File: src/rtl/mult_div_unit.sv
// Multicycle signed multiply (radix-2 Booth) / divide (restoring, on magnitudes) unit.
// Owns the architectural HI/LO registers; one iteration per clock, WIDTH iterations per op.
module mult_div_unit #(
  parameter int WIDTH = 32,
  parameter int CNT_W = 6
) (
  input  logic             clock,
  input  logic             RESET_in,
  input  logic             MultOp,
  input  logic             DivOp,
  input  logic [WIDTH-1:0] A,
  input  logic [WIDTH-1:0] B,
  output logic [WIDTH-1:0] HI,
  output logic [WIDTH-1:0] LO,
  output logic             busy,
  output logic             done,
  output logic             DivZero
);

  typedef enum logic [1:0] {
    S_IDLE,
    S_ITER,
    S_FINISH
  } state_t;

  state_t           state_q, state_d;
  logic [CNT_W-1:0] cnt_q, cnt_d;
  logic             is_div_q, is_div_d;
  logic             neg_quo_q, neg_quo_d;
  logic             neg_rem_q, neg_rem_d;
  logic [WIDTH-1:0] mcand_q, mcand_d;
  logic [WIDTH:0]   p_q, p_d;
  logic [WIDTH-1:0] q_q, q_d;
  logic             qm1_q, qm1_d;
  logic [WIDTH-1:0] hi_q, hi_d;
  logic [WIDTH-1:0] lo_q, lo_d;
  logic             done_q, done_d;
  logic             dz_q, dz_d;

  logic [WIDTH-1:0] a_mag, b_mag;
  logic [WIDTH:0]   mcand_ext, booth_sum, rem_shift;
  logic [WIDTH+1:0] trial;

  always_ff @(posedge clock or posedge RESET_in) begin
    if (RESET_in) begin
      state_q   <= S_IDLE;
      cnt_q     <= '0;
      is_div_q  <= 1'b0;
      neg_quo_q <= 1'b0;
      neg_rem_q <= 1'b0;
      mcand_q   <= '0;
      p_q       <= '0;
      q_q       <= '0;
      qm1_q     <= 1'b0;
      hi_q      <= '0;
      lo_q      <= '0;
      done_q    <= 1'b0;
      dz_q      <= 1'b0;
    end else begin
      state_q   <= state_d;
      cnt_q     <= cnt_d;
      is_div_q  <= is_div_d;
      neg_quo_q <= neg_quo_d;
      neg_rem_q <= neg_rem_d;
      mcand_q   <= mcand_d;
      p_q       <= p_d;
      q_q       <= q_d;
      qm1_q     <= qm1_d;
      hi_q      <= hi_d;
      lo_q      <= lo_d;
      done_q    <= done_d;
      dz_q      <= dz_d;
    end
  end

  // P carries one guard bit so that subtracting a most-negative multiplicand cannot overflow.
  always_comb begin
    a_mag     = A[WIDTH-1] ? -A : A;
    b_mag     = B[WIDTH-1] ? -B : B;
    mcand_ext = {mcand_q[WIDTH-1], mcand_q};
    case ({q_q[0], qm1_q})
      2'b01:   booth_sum = p_q + mcand_ext;
      2'b10:   booth_sum = p_q - mcand_ext;
      default: booth_sum = p_q;
    endcase
    rem_shift = {p_q[WIDTH-1:0], q_q[WIDTH-1]};
    trial     = {1'b0, rem_shift} - {2'b00, mcand_q};
  end

  always_comb begin
    state_d   = state_q;
    cnt_d     = cnt_q;
    is_div_d  = is_div_q;
    neg_quo_d = neg_quo_q;
    neg_rem_d = neg_rem_q;
    mcand_d   = mcand_q;
    p_d       = p_q;
    q_d       = q_q;
    qm1_d     = qm1_q;
    hi_d      = hi_q;
    lo_d      = lo_q;
    done_d    = 1'b0;
    dz_d      = 1'b0;

    case (state_q)
      S_IDLE: begin
        if (MultOp) begin
          is_div_d = 1'b0;
          mcand_d  = A;
          p_d      = '0;
          q_d      = B;
          qm1_d    = 1'b0;
          cnt_d    = '0;
          state_d  = S_ITER;
        end else if (DivOp) begin
          if (B == '0) begin
            dz_d = 1'b1;
          end else begin
            is_div_d  = 1'b1;
            mcand_d   = b_mag;
            p_d       = '0;
            q_d       = a_mag;
            qm1_d     = 1'b0;
            neg_quo_d = A[WIDTH-1] ^ B[WIDTH-1];
            neg_rem_d = A[WIDTH-1];
            cnt_d     = '0;
            state_d   = S_ITER;
          end
        end
      end

      S_ITER: begin
        cnt_d = cnt_q + CNT_W'(1);
        if (is_div_q) begin
          // Dividend bits leave Q at the top while quotient bits enter at the bottom.
          if (!trial[WIDTH+1]) begin
            p_d = trial[WIDTH:0];
            q_d = {q_q[WIDTH-2:0], 1'b1};
          end else begin
            p_d = rem_shift;
            q_d = {q_q[WIDTH-2:0], 1'b0};
          end
        end else begin
          p_d   = {booth_sum[WIDTH], booth_sum[WIDTH:1]};
          q_d   = {booth_sum[0], q_q[WIDTH-1:1]};
          qm1_d = q_q[0];
        end
        if (cnt_q == CNT_W'(WIDTH - 1)) begin
          state_d = S_FINISH;
        end
      end

      S_FINISH: begin
        if (is_div_q) begin
          lo_d = neg_quo_q ? -q_q : q_q;
          hi_d = neg_rem_q ? -p_q[WIDTH-1:0] : p_q[WIDTH-1:0];
        end else begin
          hi_d = p_q[WIDTH-1:0];
          lo_d = q_q;
        end
        done_d  = 1'b1;
        cnt_d   = '0;
        state_d = S_IDLE;
      end

      default: begin
        state_d = S_IDLE;
      end
    endcase
  end

  assign HI      = hi_q;
  assign LO      = lo_q;
  assign busy    = (state_q != S_IDLE);
  assign done    = done_q;
  assign DivZero = dz_q;

endmodule

File: config.mk
export PLATFORM = ihp-sg13g2
export DESIGN_NAME = mult_div_unit
export DESIGN_NICKNAME = d
export VERILOG_FILES = /design/src/rtl/mult_div_unit.sv
export SDC_FILE = /design/constraint.sdc
export NUM_CORES = 1
export LEC_CHECK = 0
export ABC_CLOCK_PERIOD_IN_PS = 5000
export BUFFER_PORTS_ARGS = -buffer_cell sg13g2_buf_2
export CAP_MARGIN = 40
export CORE_AREA = 22 22 245 248
export DETAILED_ROUTE_END_ITERATION = 10
export DIE_AREA = 0 0 267 270
export MAX_ROUTING_LAYER = Metal4
export PLACE_DENSITY = 0.84
export SYNTH_ARGS = -nofsm -noshare
export SYNTH_HDL_FRONTEND = slang
export SYNTH_SLANG_ARGS = --single-unit
File: constraint.sdc
create_clock -name clock -period 5 [get_ports clock]
set_clock_uncertainty 0.2 [all_clocks]
set_input_delay 1 -clock clock [delete_from_list [all_inputs] [get_ports clock]]
set_output_delay 1 -clock clock [all_outputs]
set_load 0.02 [all_outputs]
* After elaboration in Yosys (flattened, before gate mapping)
Cells that the tools add are included. Widths: inputs -> output; s select.
Storage, ports and cells: register bits 175, word-level logic and storage cells 90, bits of input ports 68, output and inout bits 67
Cells by class: bitwise gates (word level) 3, add/sub/neg operators 8, multiplexer cells 44, equal/unequal tests 10, reductions and logical operators 12
Operators with widths (number):
- $mux 32 | 13
- $mux 33 | 5
- $pmux 33 s2 | 2
- $neg 32->32 | 4
- $pmux 32 s2 | 1
- $sub 33x32->34 | 1
- $add 33x33->33 | 1
- $sub 33x33->33 | 1
- $logic_not 32->1 | 1
- $mux 6 | 3
- $pmux 6 s3 | 1
- $mux 1 | 13
- $reduce_and 3->1 | 4
- $mux 2 | 4
- $reduce_and 4->1 | 2
- $add 6x1->6 const B | 1
- $eq 6x5->1 const B | 1
- $ne 2x2->1 const B | 3
- $ne 3x3->1 const B | 2
- $reduce_bool 2->1 | 3
- $eq 2x1->1 const B | 2
- $eq 2x2->1 const B | 2
- $pmux 2 s2 | 1
- $reduce_bool 3->1 | 1
- 4 further kinds | 5

* Longest topological paths before layout
Gate-level depths: netlist (run 1).
depth in word-level cells 6, depth in mapped cells 23, mapped depth without buffers 15

* Worst setup path after synthesis (run 1)
No wires, ideal clock.
kind in2reg, from in B[2], to reg q_q[25], slack 1432 ps, path buffers 8, library setup time 126 ps, cell stages on the path 20, data arrival time 3242 ps, path through buf_2 nor4_2 nand4_1 buf_2 or4_1 buf_2 or4_1 or2_1 buf_4 nor4_1 nor2b_2 nor2b_1 a21oi_2 nor3_2 or2_1 buf_2 buf_8 buf_8 buf_4 a22oi_1
On the way: cells in the longest elaborated chain, start to end 3
RTL lines:
- start: declaration | line 12 | input logic [WIDTH-1:0] B,
- $logic_not 32->1 | line 116 | if (B == '0) begin
- $ne 3x3->1 (no source line)
- $reduce_and 3->1 (no source line)
- end signal: assignment | line 67 | q_q <= q_d;
- end: declaration | line 33 | logic [WIDTH-1:0] q_q, q_d;
Every way passes these cells. A chain may end at the register's enable or synchronous reset.

* Worst setup path after layout (run 1)
from in B[2], to reg p_q[20]
On the way: cells in the longest elaborated chain, start to end 3
RTL lines:
- $logic_not 32->1 | line 116
- $ne 3x3->1 (no source line)
- $reduce_and 3->1 (no source line)
- end signal: assignment | line 66 | p_q <= p_d;
- end: declaration | line 32 | logic [WIDTH:0] p_q, p_d;
Every way passes these cells.

==> run_results.csv, run 1 <==
group,metric,value,unit
worst_setup_path,cp_common_cell,"sg13g2_buf_1",
die,core.rowCount,59,
die,tap-cell-count,0,
sta,timing_worst_slew_pin_value,0.598,ns
clock_network,numClockSinks,175,
synth,synth_cell_type_count,36,
cells_and_area,layout.cell_area.non_filler,0.0328,sq mm
worst_setup_path,setup.worst_path.start_class,"primary input",
worst_setup_path,critPathMaxStageDelay,0.31,ns
die,io_pins,135,
sta,timing.slew.headroom,0.762,
sta,rsz0062_at_grt,"false",
detailed_routing,route.detailed.wl_per_inst,28.5,microns
global_route,largest_net_degree_at_the_start_of_global_routing,17,
global_route,grt_overflow,0,
sta,finalMaxSlewViolations,0,
worst_setup_path,worstPathRequired,5.06,ns
power_and_ir_drop,standby_leakage_power,1230,nW
clock_network,clk_path_buf_depth,3,
worst_setup_path,timing.critical_path.cells,"buf_2 -> nor4_2 -> nand4_1 -> or4_1 -> or4_1 -> or2_1 -> nor4_1 -> nor2b_2 -> nor2b_1 -> a21oi_2 -> nor3_2 -> or2_1 -> buf_1 -> buf_1 -> buf_1 -> a22oi_1 -> nand3_1",
job,max_cap_violations,0,
cells_and_area,regArea,0.00857,sq mm
global_route,via_count_of_the_first_global_routing_pass,17087,
die,fp.coreArea,0.0497,sq mm
cells_and_area,share_of_post_route_cells_with_drive_strength_above_1,0.0798,
detailed_routing,drc,0,
clock_network,cts_post_setup_buffers_inserted,0,
synth,synth_warnings,1,
placed_design,placed_cell_area,0.0312,sq mm
placed_design,place_worst_setup_slack,0.797,ns
clock_network,tritoncts,"built",
die,fp.dieH,270,microns
clock_network,htree_num_levels,5,
synth,synth_seq_cells,175,
clock_network,tritoncts.num_buffers,49,
clock_network,post_cts_resized,0,
placed_design,post-dp-hpwl,59400,microns
worst_setup_path,cp.arrival,3.99,ns
worst_setup_path,critPathKind,"in2reg",
detailed_routing,post_drt_via_cell_ratio,6.94,
detailed_routing,drt-pass1-iter-count,5,
worst_setup_path,slowest_cell_on_the_critical_path,"sg13g2_or4_1",
worst_setup_path,cp_top_family,"simple AND/OR/NAND/NOR gates",
sta,max_fanout_violation_count,1,
status,outcome,"complete, but fails checks",
cells_and_area,fillerInstances,2589,
worst_setup_path,critPathCaptureType,"flop",
detailed_routing,routed_wirelength,75100,microns
sta,finalSetupTns,0,ns
placed_design,globalplace.congestion,0.745,
die,fp.dieArea,0.0721,sq mm
cells_and_area,antenna_cells_inserted,0,
cells_and_area,most-common-layout-cells,"358 x sg13g2_nand2_1, 313 x sg13g2_o21ai_1, 237 x sg13g2_buf_1",
synth,post_synth.cell_area_avg,12.3,sq um
synth,synth-seq-area-share,0.277,
detailed_routing,num_vias,18286,
detailed_routing,dr.first_iter.drc_count,1532,
clock_network,cts.reportedPaths.clkPinSlew,0.03,ns
sta,hold_viol_final,0,
global_route,global_route.usage.total,0.185,
clock_network,ctsHoldBuffers,0,
power_and_ir_drop,power.ir.vdd_worst,3.41,mV
clock_network,clk-insertion-delay-late,0.38,ns
synth,synth_area,0.0310,sq mm
power_and_ir_drop,p_per_area,174,mW/mm^2
sta,finalCritPeriodShare,0.787,
cells_and_area,area.growth.synth_to_final,5.81,%
global_route,antenna_found_initial,0,
sta,setup_violations,0,
global_route,grt_pass1_wl,115000,microns
sta,achievable-frequency,0.254,GHz
cells_and_area,num-nets-final,2688,
die,effective_utilization_at_floorplan,0.624,
cells_and_area,layout.cells.most_common,"sg13g2_nand2_1",
die,die_w,267,microns
worst_setup_path,path_max_fanout,8,
clock_network,root_buffer,"sg13g2_buf_8",
synth,syn_nets,2588,
sta,period_minus_slack,3.94,ns
min_path,timing.hold.worst.class,"reg2reg",
worst_setup_path,cp_buf_inv_count,4,
synth,synthFlopType,"sg13g2_dfrbpq_1",
cells_and_area,multi_input_area,0.0192,sq mm
placed_design,io_buffer_count,134,
synth,netlist_instances,2520,
status,failed_checks,"fanout limit",
detailed_routing,final_antenna_net_count,0,
sta,worst_slack,1.06,ns
[kinds of logic after synthesis]
logic type | share of synthesized area
AOI/OAI and AO/OA | 0.198
xor gates and xnor gates | 0.125
buffers and inverters | 0.104
DFF | 0.277
muxes | 0.0176
and+or+nand+nor | 0.280
[metrics by stage]
step,hold WS [ns],utilization,power [mW],cells
detailed placement,0.0752,0.628,4.18,2569
global placement,0.0700,0.628,4.11,2569
finish,0.0788,0.660,5.71,2633
CTS,0.0824,0.660,5.64,2633
global route,0.0933,0.660,5.95,2633
floorplan,0.0623,-,3.79,2520
[sequential cells by signal, summed over array words and instances (netlist names)]
signal	count
DivZero	1
HI	32
LO	32
cnt_q	6
done	1
is_div_q	1
mcand_q	32
neg_quo_q	1
neg_rem_q	1
p_q	33
q_q	32
qm1_q	1
state_q	2
[path summary, 6_finish.rpt]
kind,slack [ns],end,cells past startpoint,from
setup / recovery,1.06,p_q[20],17,B[2]
hold / removal,0.08,HI[28],2,HI[28]
setup reg to reg,1.08,p_q[30],15,mcand_q[5]
hold reg to reg,0.08,HI[28],2,HI[28]
max in group asynchronous,2.64,LO[14],7,RESET_in
min in group asynchronous,0.89,HI[27],2,RESET_in
[report_power, final]
part | switching [mW] | internal [mW] | total [mW]
clock network | 0.509 | 0.959 | 1.47
registers | 0.223 | 2.16 | 2.38
logic | 1.13 | 0.728 | 1.86
[area by class of cell]
| type | count | area share |
|---|---|---|
| multi-input cells | 1934 | 0.586 |
| flip-flops and latches | 175 | 0.261 |
| repair buffers | 373 | 0.0901 |
| clock buffers | 49 | 0.0459 |
| inverters | 87 | 0.0144 |
| clock inverters | 15 | 0.00249 |
[cell usage after synthesis (66+ instances only)]
library cell     number  area share
sg13g2_inv_1         87       0.015
sg13g2_buf_1        231       0.054
sg13g2_xnor2_1      183       0.086
sg13g2_nand3_1       80       0.023
sg13g2_o21ai_1      313       0.092
sg13g2_buf_2         68       0.020
sg13g2_nand2_1      358       0.084
sg13g2_xor2_1        83       0.039
sg13g2_dfrbpq_1     175        0.28
sg13g2_nand2b_1      66       0.019
sg13g2_a21oi_1      203       0.059
sg13g2_nor2_1       217       0.051
[metal layers]
layer	vias to the layer above	part of all wire	track usage	wire length [microns]
Metal1	8708	-	-	-
Metal2	8444	0.47	0.336	35200
Metal5	-	0	-	0
Metal3	1134	0.43	0.201	32500
Metal4	0	0.099	0.0129	7450
[tightest hold or removal path: cells and delay by family (launching register included)]
family             cells  cell delay, ns
DFF                    1            0.17
AOI/OAI and AO/OA      1            0.04
and+or+nand+nor        1            0.03
Note: power is estimated with default switching activity, not from simulation.
==> run 2, diff against run 1 <==
==> config.mk (replaced) <==
export PLATFORM = ihp-sg13g2
export DESIGN_NAME = mult_div_unit
export DESIGN_NICKNAME = d
export VERILOG_FILES = /design/src/rtl/mult_div_unit.sv
export SDC_FILE = /design/constraint.sdc
export NUM_CORES = 1
export LEC_CHECK = 0
export ABC_CLOCK_PERIOD_IN_PS = 3300
export BUFFER_PORTS_ARGS = -buffer_cell sg13g2_buf_2
export CAP_MARGIN = 40
export CORE_AREA = 22 22 257 260
export DETAILED_ROUTE_END_ITERATION = 10
export DIE_AREA = 0 0 279 282
export MAX_ROUTING_LAYER = Metal4
export PLACE_DENSITY = 0.8
export SYNTH_ARGS = -nofsm -noshare
export SYNTH_HDL_FRONTEND = slang
export SYNTH_SLANG_ARGS = --single-unit
==> constraint.sdc (replaced) <==
create_clock -name clock -period 3.3 [get_ports clock]
set_clock_uncertainty 0.2 [all_clocks]
set_input_delay 0.66 -clock clock [delete_from_list [all_inputs] [get_ports clock]]
set_output_delay 0.66 -clock clock [all_outputs]
set_load 0.02 [all_outputs]
==> run_results.csv, run 2 (synthesized netlist as in run 1, its figures left out) <==
group,metric,value,unit
worst_setup_path,path_max_fanout,8,
detailed_routing,routed_wirelength,77800,microns
power_and_ir_drop,standby_leakage_power,1500,nW
sta,worst_slack,0.140,ns
detailed_routing,num_vias,18534,
sta,timing_worst_slew_pin_value,0.502,ns
clock_network,root_buffer,"sg13g2_buf_8",
detailed_routing,drc,0,
die,io_pins,135,
cells_and_area,fillerInstances,2980,
die,fp.coreArea,0.0550,sq mm
detailed_routing,route.detailed.wl_per_inst,28.3,microns
job,max_cap_violations,0,
cells_and_area,most-common-layout-cells,"358 x sg13g2_nand2_1, 313 x sg13g2_o21ai_1, 306 x sg13g2_buf_1",
sta,period_minus_slack,3.16,ns
global_route,global_route.usage.total,0.173,
cells_and_area,regMostFlops,"p_q",
status,outcome,"complete, but fails checks",
worst_setup_path,critPathCaptureType,"flop",
global_route,grt_overflow,0,
clock_network,tritoncts,"built",
sta,achievable-frequency,0.316,GHz
die,effective_utilization_at_floorplan,0.563,
clock_network,clk-insertion-delay-late,0.38,ns
sta,finalCritPeriodShare,0.958,
worst_setup_path,critPathKind,"reg2reg",
power_and_ir_drop,p_per_area,257,mW/mm^2
detailed_routing,dr.first_iter.drc_count,1626,
placed_design,io_buffer_count,134,
worst_setup_path,worstPathRequired,3.35,ns
die,fp.dieH,282,microns
power_and_ir_drop,cellInternalPower,5.89,mW
clock_network,tritoncts.num_buffers,49,
status,failed_checks,"fanout limit",
global_route,via_count_of_the_first_global_routing_pass,17353,
power_and_ir_drop,power_frac_comb,0.337,
sta,rsz0062_at_grt,"true",
power_and_ir_drop,total_chip_power,8.73,mW
cells_and_area,layout.cells.most_common,"sg13g2_nand2_1",
cells_and_area,share_of_post_route_cells_with_drive_strength_above_1,0.0964,
sta,finalSetupTns,0,ns
placed_design,post-dp-hpwl,61900,microns
placed_design,dpl.cell_count,2668,
worst_setup_path,cp.arrival,3.21,ns
die,fp.dieArea,0.0787,sq mm
sta,finalMaxSlewViolations,0,
power_and_ir_drop,clockPowerShare,0.254,
worst_setup_path,setup.worst_path.start_class,"flop",
clock_network,clk_path_buf_depth,3,
clock_network,htree_num_levels,5,
min_path,timing.hold.worst.class,"reg2reg",
cells_and_area,area.growth.synth_to_final,9.46,%
placed_design,place_worst_setup_slack,-0.0275,ns
global_route,antenna_found_initial,0,
clock_network,cts.reportedPaths.clkPinSlew,0.03,ns
detailed_routing,post_drt_via_cell_ratio,6.74,
global_route,largest_net_degree_at_the_start_of_global_routing,17,
die,die_w,279,microns
detailed_routing,final_antenna_net_count,0,
detailed_routing,drt-pass1-iter-count,6,
die,tap-cell-count,0,
cells_and_area,antenna_cells_inserted,0,
cells_and_area,post_layout_nonfiller_instances,2748,
cells_and_area,utilization_after_layout,0.617,
cells_and_area,num-nets-final,2803,
power_and_ir_drop,share_of_total_power_consumed_by_net_switching,0.326,
power_and_ir_drop,pwr-share-seq,0.409,
sta,timing.slew.headroom,0.800,
clock_network,numClockSinks,175,
cells_and_area,largest_register_ff_count,33,
die,core.rowCount,62,
placed_design,globalplace.congestion,0.721,
sta,max_fanout_violation_count,1,
sta,hold_viol_final,0,
global_route,grt_pass1_wl,118000,microns
sta,setup_violations,0,
power_and_ir_drop,total_switching_power,2.84,mW
power_and_ir_drop,power.ir.vdd_worst,6.63,mV
## run 2: cell type report
class	instances	area (sq um)	share of cell area
clock inverter	15	81.6	0.00241
multi-input combinational	1934	19200	0.567
sequential	175	8570	0.253
clock buffer	49	1500	0.0443
timing repair buffer	488	4040	0.119
inverter	87	475	0.0140
## run 2: power by group through the flow
| stage | clock network [mW] | logic, mW | registers (mW) |
|---|---|---|---|
| global placement | 0 | 2.71 | 3.58 |
| global route | 2.32 | 3.20 | 3.60 |
| floorplan | 0 | 2.40 | 3.33 |
| finish | 2.22 | 2.94 | 3.57 |
| CTS | 2.22 | 2.84 | 3.56 |
| detailed placement | 0 | 2.81 | 3.58 |
## run 2: per-stage QoR
step                instance area [sq um]  hold WS (ns)
finish                              33900        0.0801
global route                        33900        0.0933
CTS                                 33700        0.0841
detailed placement                  32100        0.0750
global placement                    32100        0.0703
floorplan                           31000        0.0623
## run 2: final timing paths
path                            startpoint       to  cells after the start  slack (ns)
worst max-delay path            mcand_q[0]  p_q[25]                     18        0.14
worst min-delay path                HI[20]   HI[20]                      2        0.08
worst max register to register  mcand_q[0]  p_q[25]                     18        0.14
worst min register to register      HI[20]   HI[20]                      2        0.08
max in group asynchronous         RESET_in   q_q[3]                      5        1.68
min in group asynchronous         RESET_in   HI[31]                      2        0.41
## run 2: metal layers
layer	vias up	routed length, microns	global-route usage
Metal1	8962	-	-
Metal2	8416	36500	0.305
Metal3	1156	33900	0.195
Metal4	0	7390	0.0143
Metal5	-	0	-
## run 2: repair_timing
action | in CTS | in global routing
gates resized for setup | 1 | 19
setup endpoints to repair | 2 | 32
hold buffers | 0 | 0
setup buffers | 0 | 16
pin swaps | 0 | 16
## run 2: critical path: stages (launching register included)
cell and delay, ns:
sg13g2_dfrbpq_1 0.18, sg13g2_nor4_2 0.24, sg13g2_and3_2 0.26, sg13g2_buf_2 0.13, sg13g2_buf_8 0.09, sg13g2_buf_1 0.08, sg13g2_nand3_1 0.10, sg13g2_a21oi_1 0.12
sg13g2_a22oi_1 0.13, sg13g2_nand2b_1 0.07, sg13g2_nand3_1 0.13, sg13g2_a21oi_1 0.19, sg13g2_nand3_1 0.24, sg13g2_and4_1 0.16, sg13g2_nor4_1 0.21, sg13g2_mux2_1 0.22
sg13g2_xnor2_1 0.09, sg13g2_mux2_1 0.13, sg13g2_o21ai_1 0.08
==> run 3, diff against run 2 <==
--- a/config.mk
+++ b/config.mk
@@ -11,8 +11,10 @@
 export CORE_AREA = 22 22 257 260
 export DETAILED_ROUTE_END_ITERATION = 10
 export DIE_AREA = 0 0 279 282
+export GPL_TIMING_DRIVEN = 0
 export MAX_ROUTING_LAYER = Metal4
 export PLACE_DENSITY = 0.8
+export RECOVER_POWER = 25
 export SYNTH_ARGS = -nofsm -noshare
 export SYNTH_HDL_FRONTEND = slang
 export SYNTH_SLANG_ARGS = --single-unit
==> run_results.csv, run 3 (synthesized netlist as in run 1, its figures left out) <==
group,metric,value,unit
sta,setup_violations,2,
detailed_routing,metal4_length,11600,microns
placed_design,io_buffer_count,109,
clock_network,clk_path_buf_depth,3,
cells_and_area,layout.cells.most_common,"sg13g2_buf_1",
min_path,timing.hold.worst.class,"reg2reg",
worst_setup_path,setup.worst_path.start_class,"flop",
detailed_routing,routed_length_on_metal2,41000,microns
clock_network,numClockSinks,175,
global_route,grt_overflow,0,
detailed_routing,route.detailed.wl_per_inst,31.7,microns
cells_and_area,multi_input_area,0.0194,sq mm
cells_and_area,num-nets-final,3024,
global_route,antenna_found_initial,0,
cells_and_area,most-common-layout-cells,"468 x sg13g2_buf_1, 355 x sg13g2_nand2_1, 313 x sg13g2_o21ai_1",
cells_and_area,share_of_post_route_cells_with_drive_strength_above_1,0.117,
sta,finalMaxSlewViolations,0,
die,die_w,279,microns
power_and_ir_drop,p_per_area,253,mW/mm^2
detailed_routing,drt-pass1-iter-count,5,
clock_network,htree_num_levels,5,
global_route,grt_pass1_wl,139000,microns
global_route,via_count_of_the_first_global_routing_pass,18766,
sta,finalCritPeriodShare,1.01,
worst_setup_path,worstPathRequired,3.35,ns
clock_network,clk-insertion-delay-late,0.39,ns
cells_and_area,area.growth.synth_to_final,17.0,%
sta,rsz0062_at_grt,"true",
worst_setup_path,slowest_cell_on_the_critical_path,"sg13g2_nor4_2",
detailed_routing,post_drt_via_cell_ratio,6.97,
global_route,global_route.usage.total,0.209,
detailed_routing,dr.first_iter.drc_count,2131,
sta,hold_viol_final,0,
detailed_routing,final_antenna_net_count,0,
detailed_routing,metal3_wirelength,41600,microns
power_and_ir_drop,total_chip_power,9.17,mW
clock_network,tritoncts,"built",
die,fp.dieH,282,microns
worst_setup_path,path_max_fanout,8,
detailed_routing,num_vias,20707,
worst_setup_path,critPathCaptureType,"flop",
sta,max_fanout_violation_count,1,
worst_setup_path,cp.arrival,3.38,ns
die,tap-cell-count,0,
cells_and_area,regArea,0.00858,sq mm
cells_and_area,largest_register_ff_count,33,
worst_setup_path,critPathKind,"reg2reg",
worst_setup_path,critPathMaxStageDelay,0.21,ns
clock_network,cts.reportedPaths.clkPinSlew,0.03,ns
sta,finalSetupTns,-0.0510,ns
detailed_routing,drc,0,
cells_and_area,fillerInstances,2868,
global_route,largest_net_degree_at_the_start_of_global_routing,17,
die,core.rowCount,62,
power_and_ir_drop,standby_leakage_power,1390,nW
cells_and_area,regMostFlops,"p_q",
placed_design,globalplace.congestion,0.727,
cells_and_area,antenna_cells_inserted,0,
sta,worst_slack,-0.0331,ns
status,outcome,"complete, but fails checks",
sta,timing_worst_slew_pin_value,0.591,ns
job,max_cap_violations,0,
sta,timing.slew.headroom,0.764,
die,io_pins,135,
placed_design,post-dp-hpwl,73500,microns
clock_network,root_buffer,"sg13g2_buf_8",
sta,period_minus_slack,3.33,ns
die,fp.dieArea,0.0787,sq mm
power_and_ir_drop,power.ir.vdd_worst,3.91,mV
die,fp.coreArea,0.0550,sq mm
clock_network,tritoncts.num_buffers,49,
die,effective_utilization_at_floorplan,0.563,
status,failed_checks,"fanout limit, setup timing",
sta,achievable-frequency,0.300,GHz
detailed_routing,routed_wirelength,94200,microns
clock_network,ctsHoldBuffers,0,
## run 3: changes by cell type in the layout (fill, tap and decap cells not counted), moves of 4 or more
| cell | before | now |
|---|---|---|
| sg13g2_buf_1 | 306 | 468 |
| sg13g2_buf_8 | 42 | 66 |
| sg13g2_buf_4 | 7 | 30 |
| sg13g2_buf_2 | 166 | 178 |
| sg13g2_nor3_1 | 59 | 52 |
| sg13g2_nor3_2 | 8 | 15 |
| sg13g2_nor4_1 | 17 | 12 |
| sg13g2_nor4_2 | 9 | 14 |
| sg13g2_a21oi_1 | 201 | 197 |
| sg13g2_a21oi_2 | 8 | 12 |
## run 3: final cells by class
| cell class | count | share of cell area |
|---|---|---|
| plain buffers | 318 | 0.0768 |
| clock buffers | 49 | 0.0415 |
| clock inverters | 15 | 0.00225 |
| inverters | 87 | 0.0131 |
| multi-input cells | 1934 | 0.535 |
| flip-flops and latches | 175 | 0.237 |
| repair buffers | 391 | 0.0949 |
## run 3: repair_timing
action,CTS,global route
gates resized for setup,79,68
hold endpoints to repair,0,0
setup buffers,58,41
setup endpoints to repair,67,83
pin swaps,20,54
## run 3: layer usage
layer	GRT usage	part of all wire	vias to the layer above
Metal2	0.365	0.43	9653
Metal4	0.0167	0.12	0
Metal3	0.239	0.44	1648
Metal1	-	-	9406
Metal5	-	0	-
## run 3: per-stage QoR
step           hold slack, ns  setup WS [ns]  utilization  cell area [sq um]  instances
2_1_floorplan          0.0623         0.0723            -              31000       2520
3_3_place_gp           0.0700         -0.368        0.581              32000       2629
3_5_place_dp           0.0754          -1.29        0.607              33400       2822
4_1_cts                0.0768        0.00101        0.650              35700       2944
5_1_grt                0.0929         -0.185        0.659              36300       2969
6_report               0.0783        -0.0331        0.659              36300       2969
## run 3: worst paths after layout
kind                       startpoint       to  slack, ns  cells after the start
max reg2reg                     qm1_q  p_q[25]      -0.03                     25
min reg2reg                    HI[17]   HI[17]       0.08                      2
max                             qm1_q  p_q[25]      -0.03                     25
min                            HI[17]   HI[17]       0.08                      2
max in group asynchronous    RESET_in    HI[0]       1.50                      7
min in group asynchronous    RESET_in  p_q[32]       0.48                      3
## run 3: power by group
| group | total (mW) | switching (mW) | internal [mW] |
|---|---|---|---|
| logic | 3.61 | 2.24 | 1.38 |
| registers | 3.32 | 0.0496 | 3.27 |
| clock network | 2.24 | 0.787 | 1.45 |
| total | 9.17 | 3.07 | 6.10 |
## run 3: worst max-delay path, delay by kind of cell, from the launching register on
family	cells	cell delay (ns)
AO/OA/AOI/OAI	4	0.37
buffers and inverters	12	1.25
flip-flops	1	0.19
AND/OR/NAND/NOR	6	0.75
multiplexers	2	0.33
XOR/XNOR	1	0.09
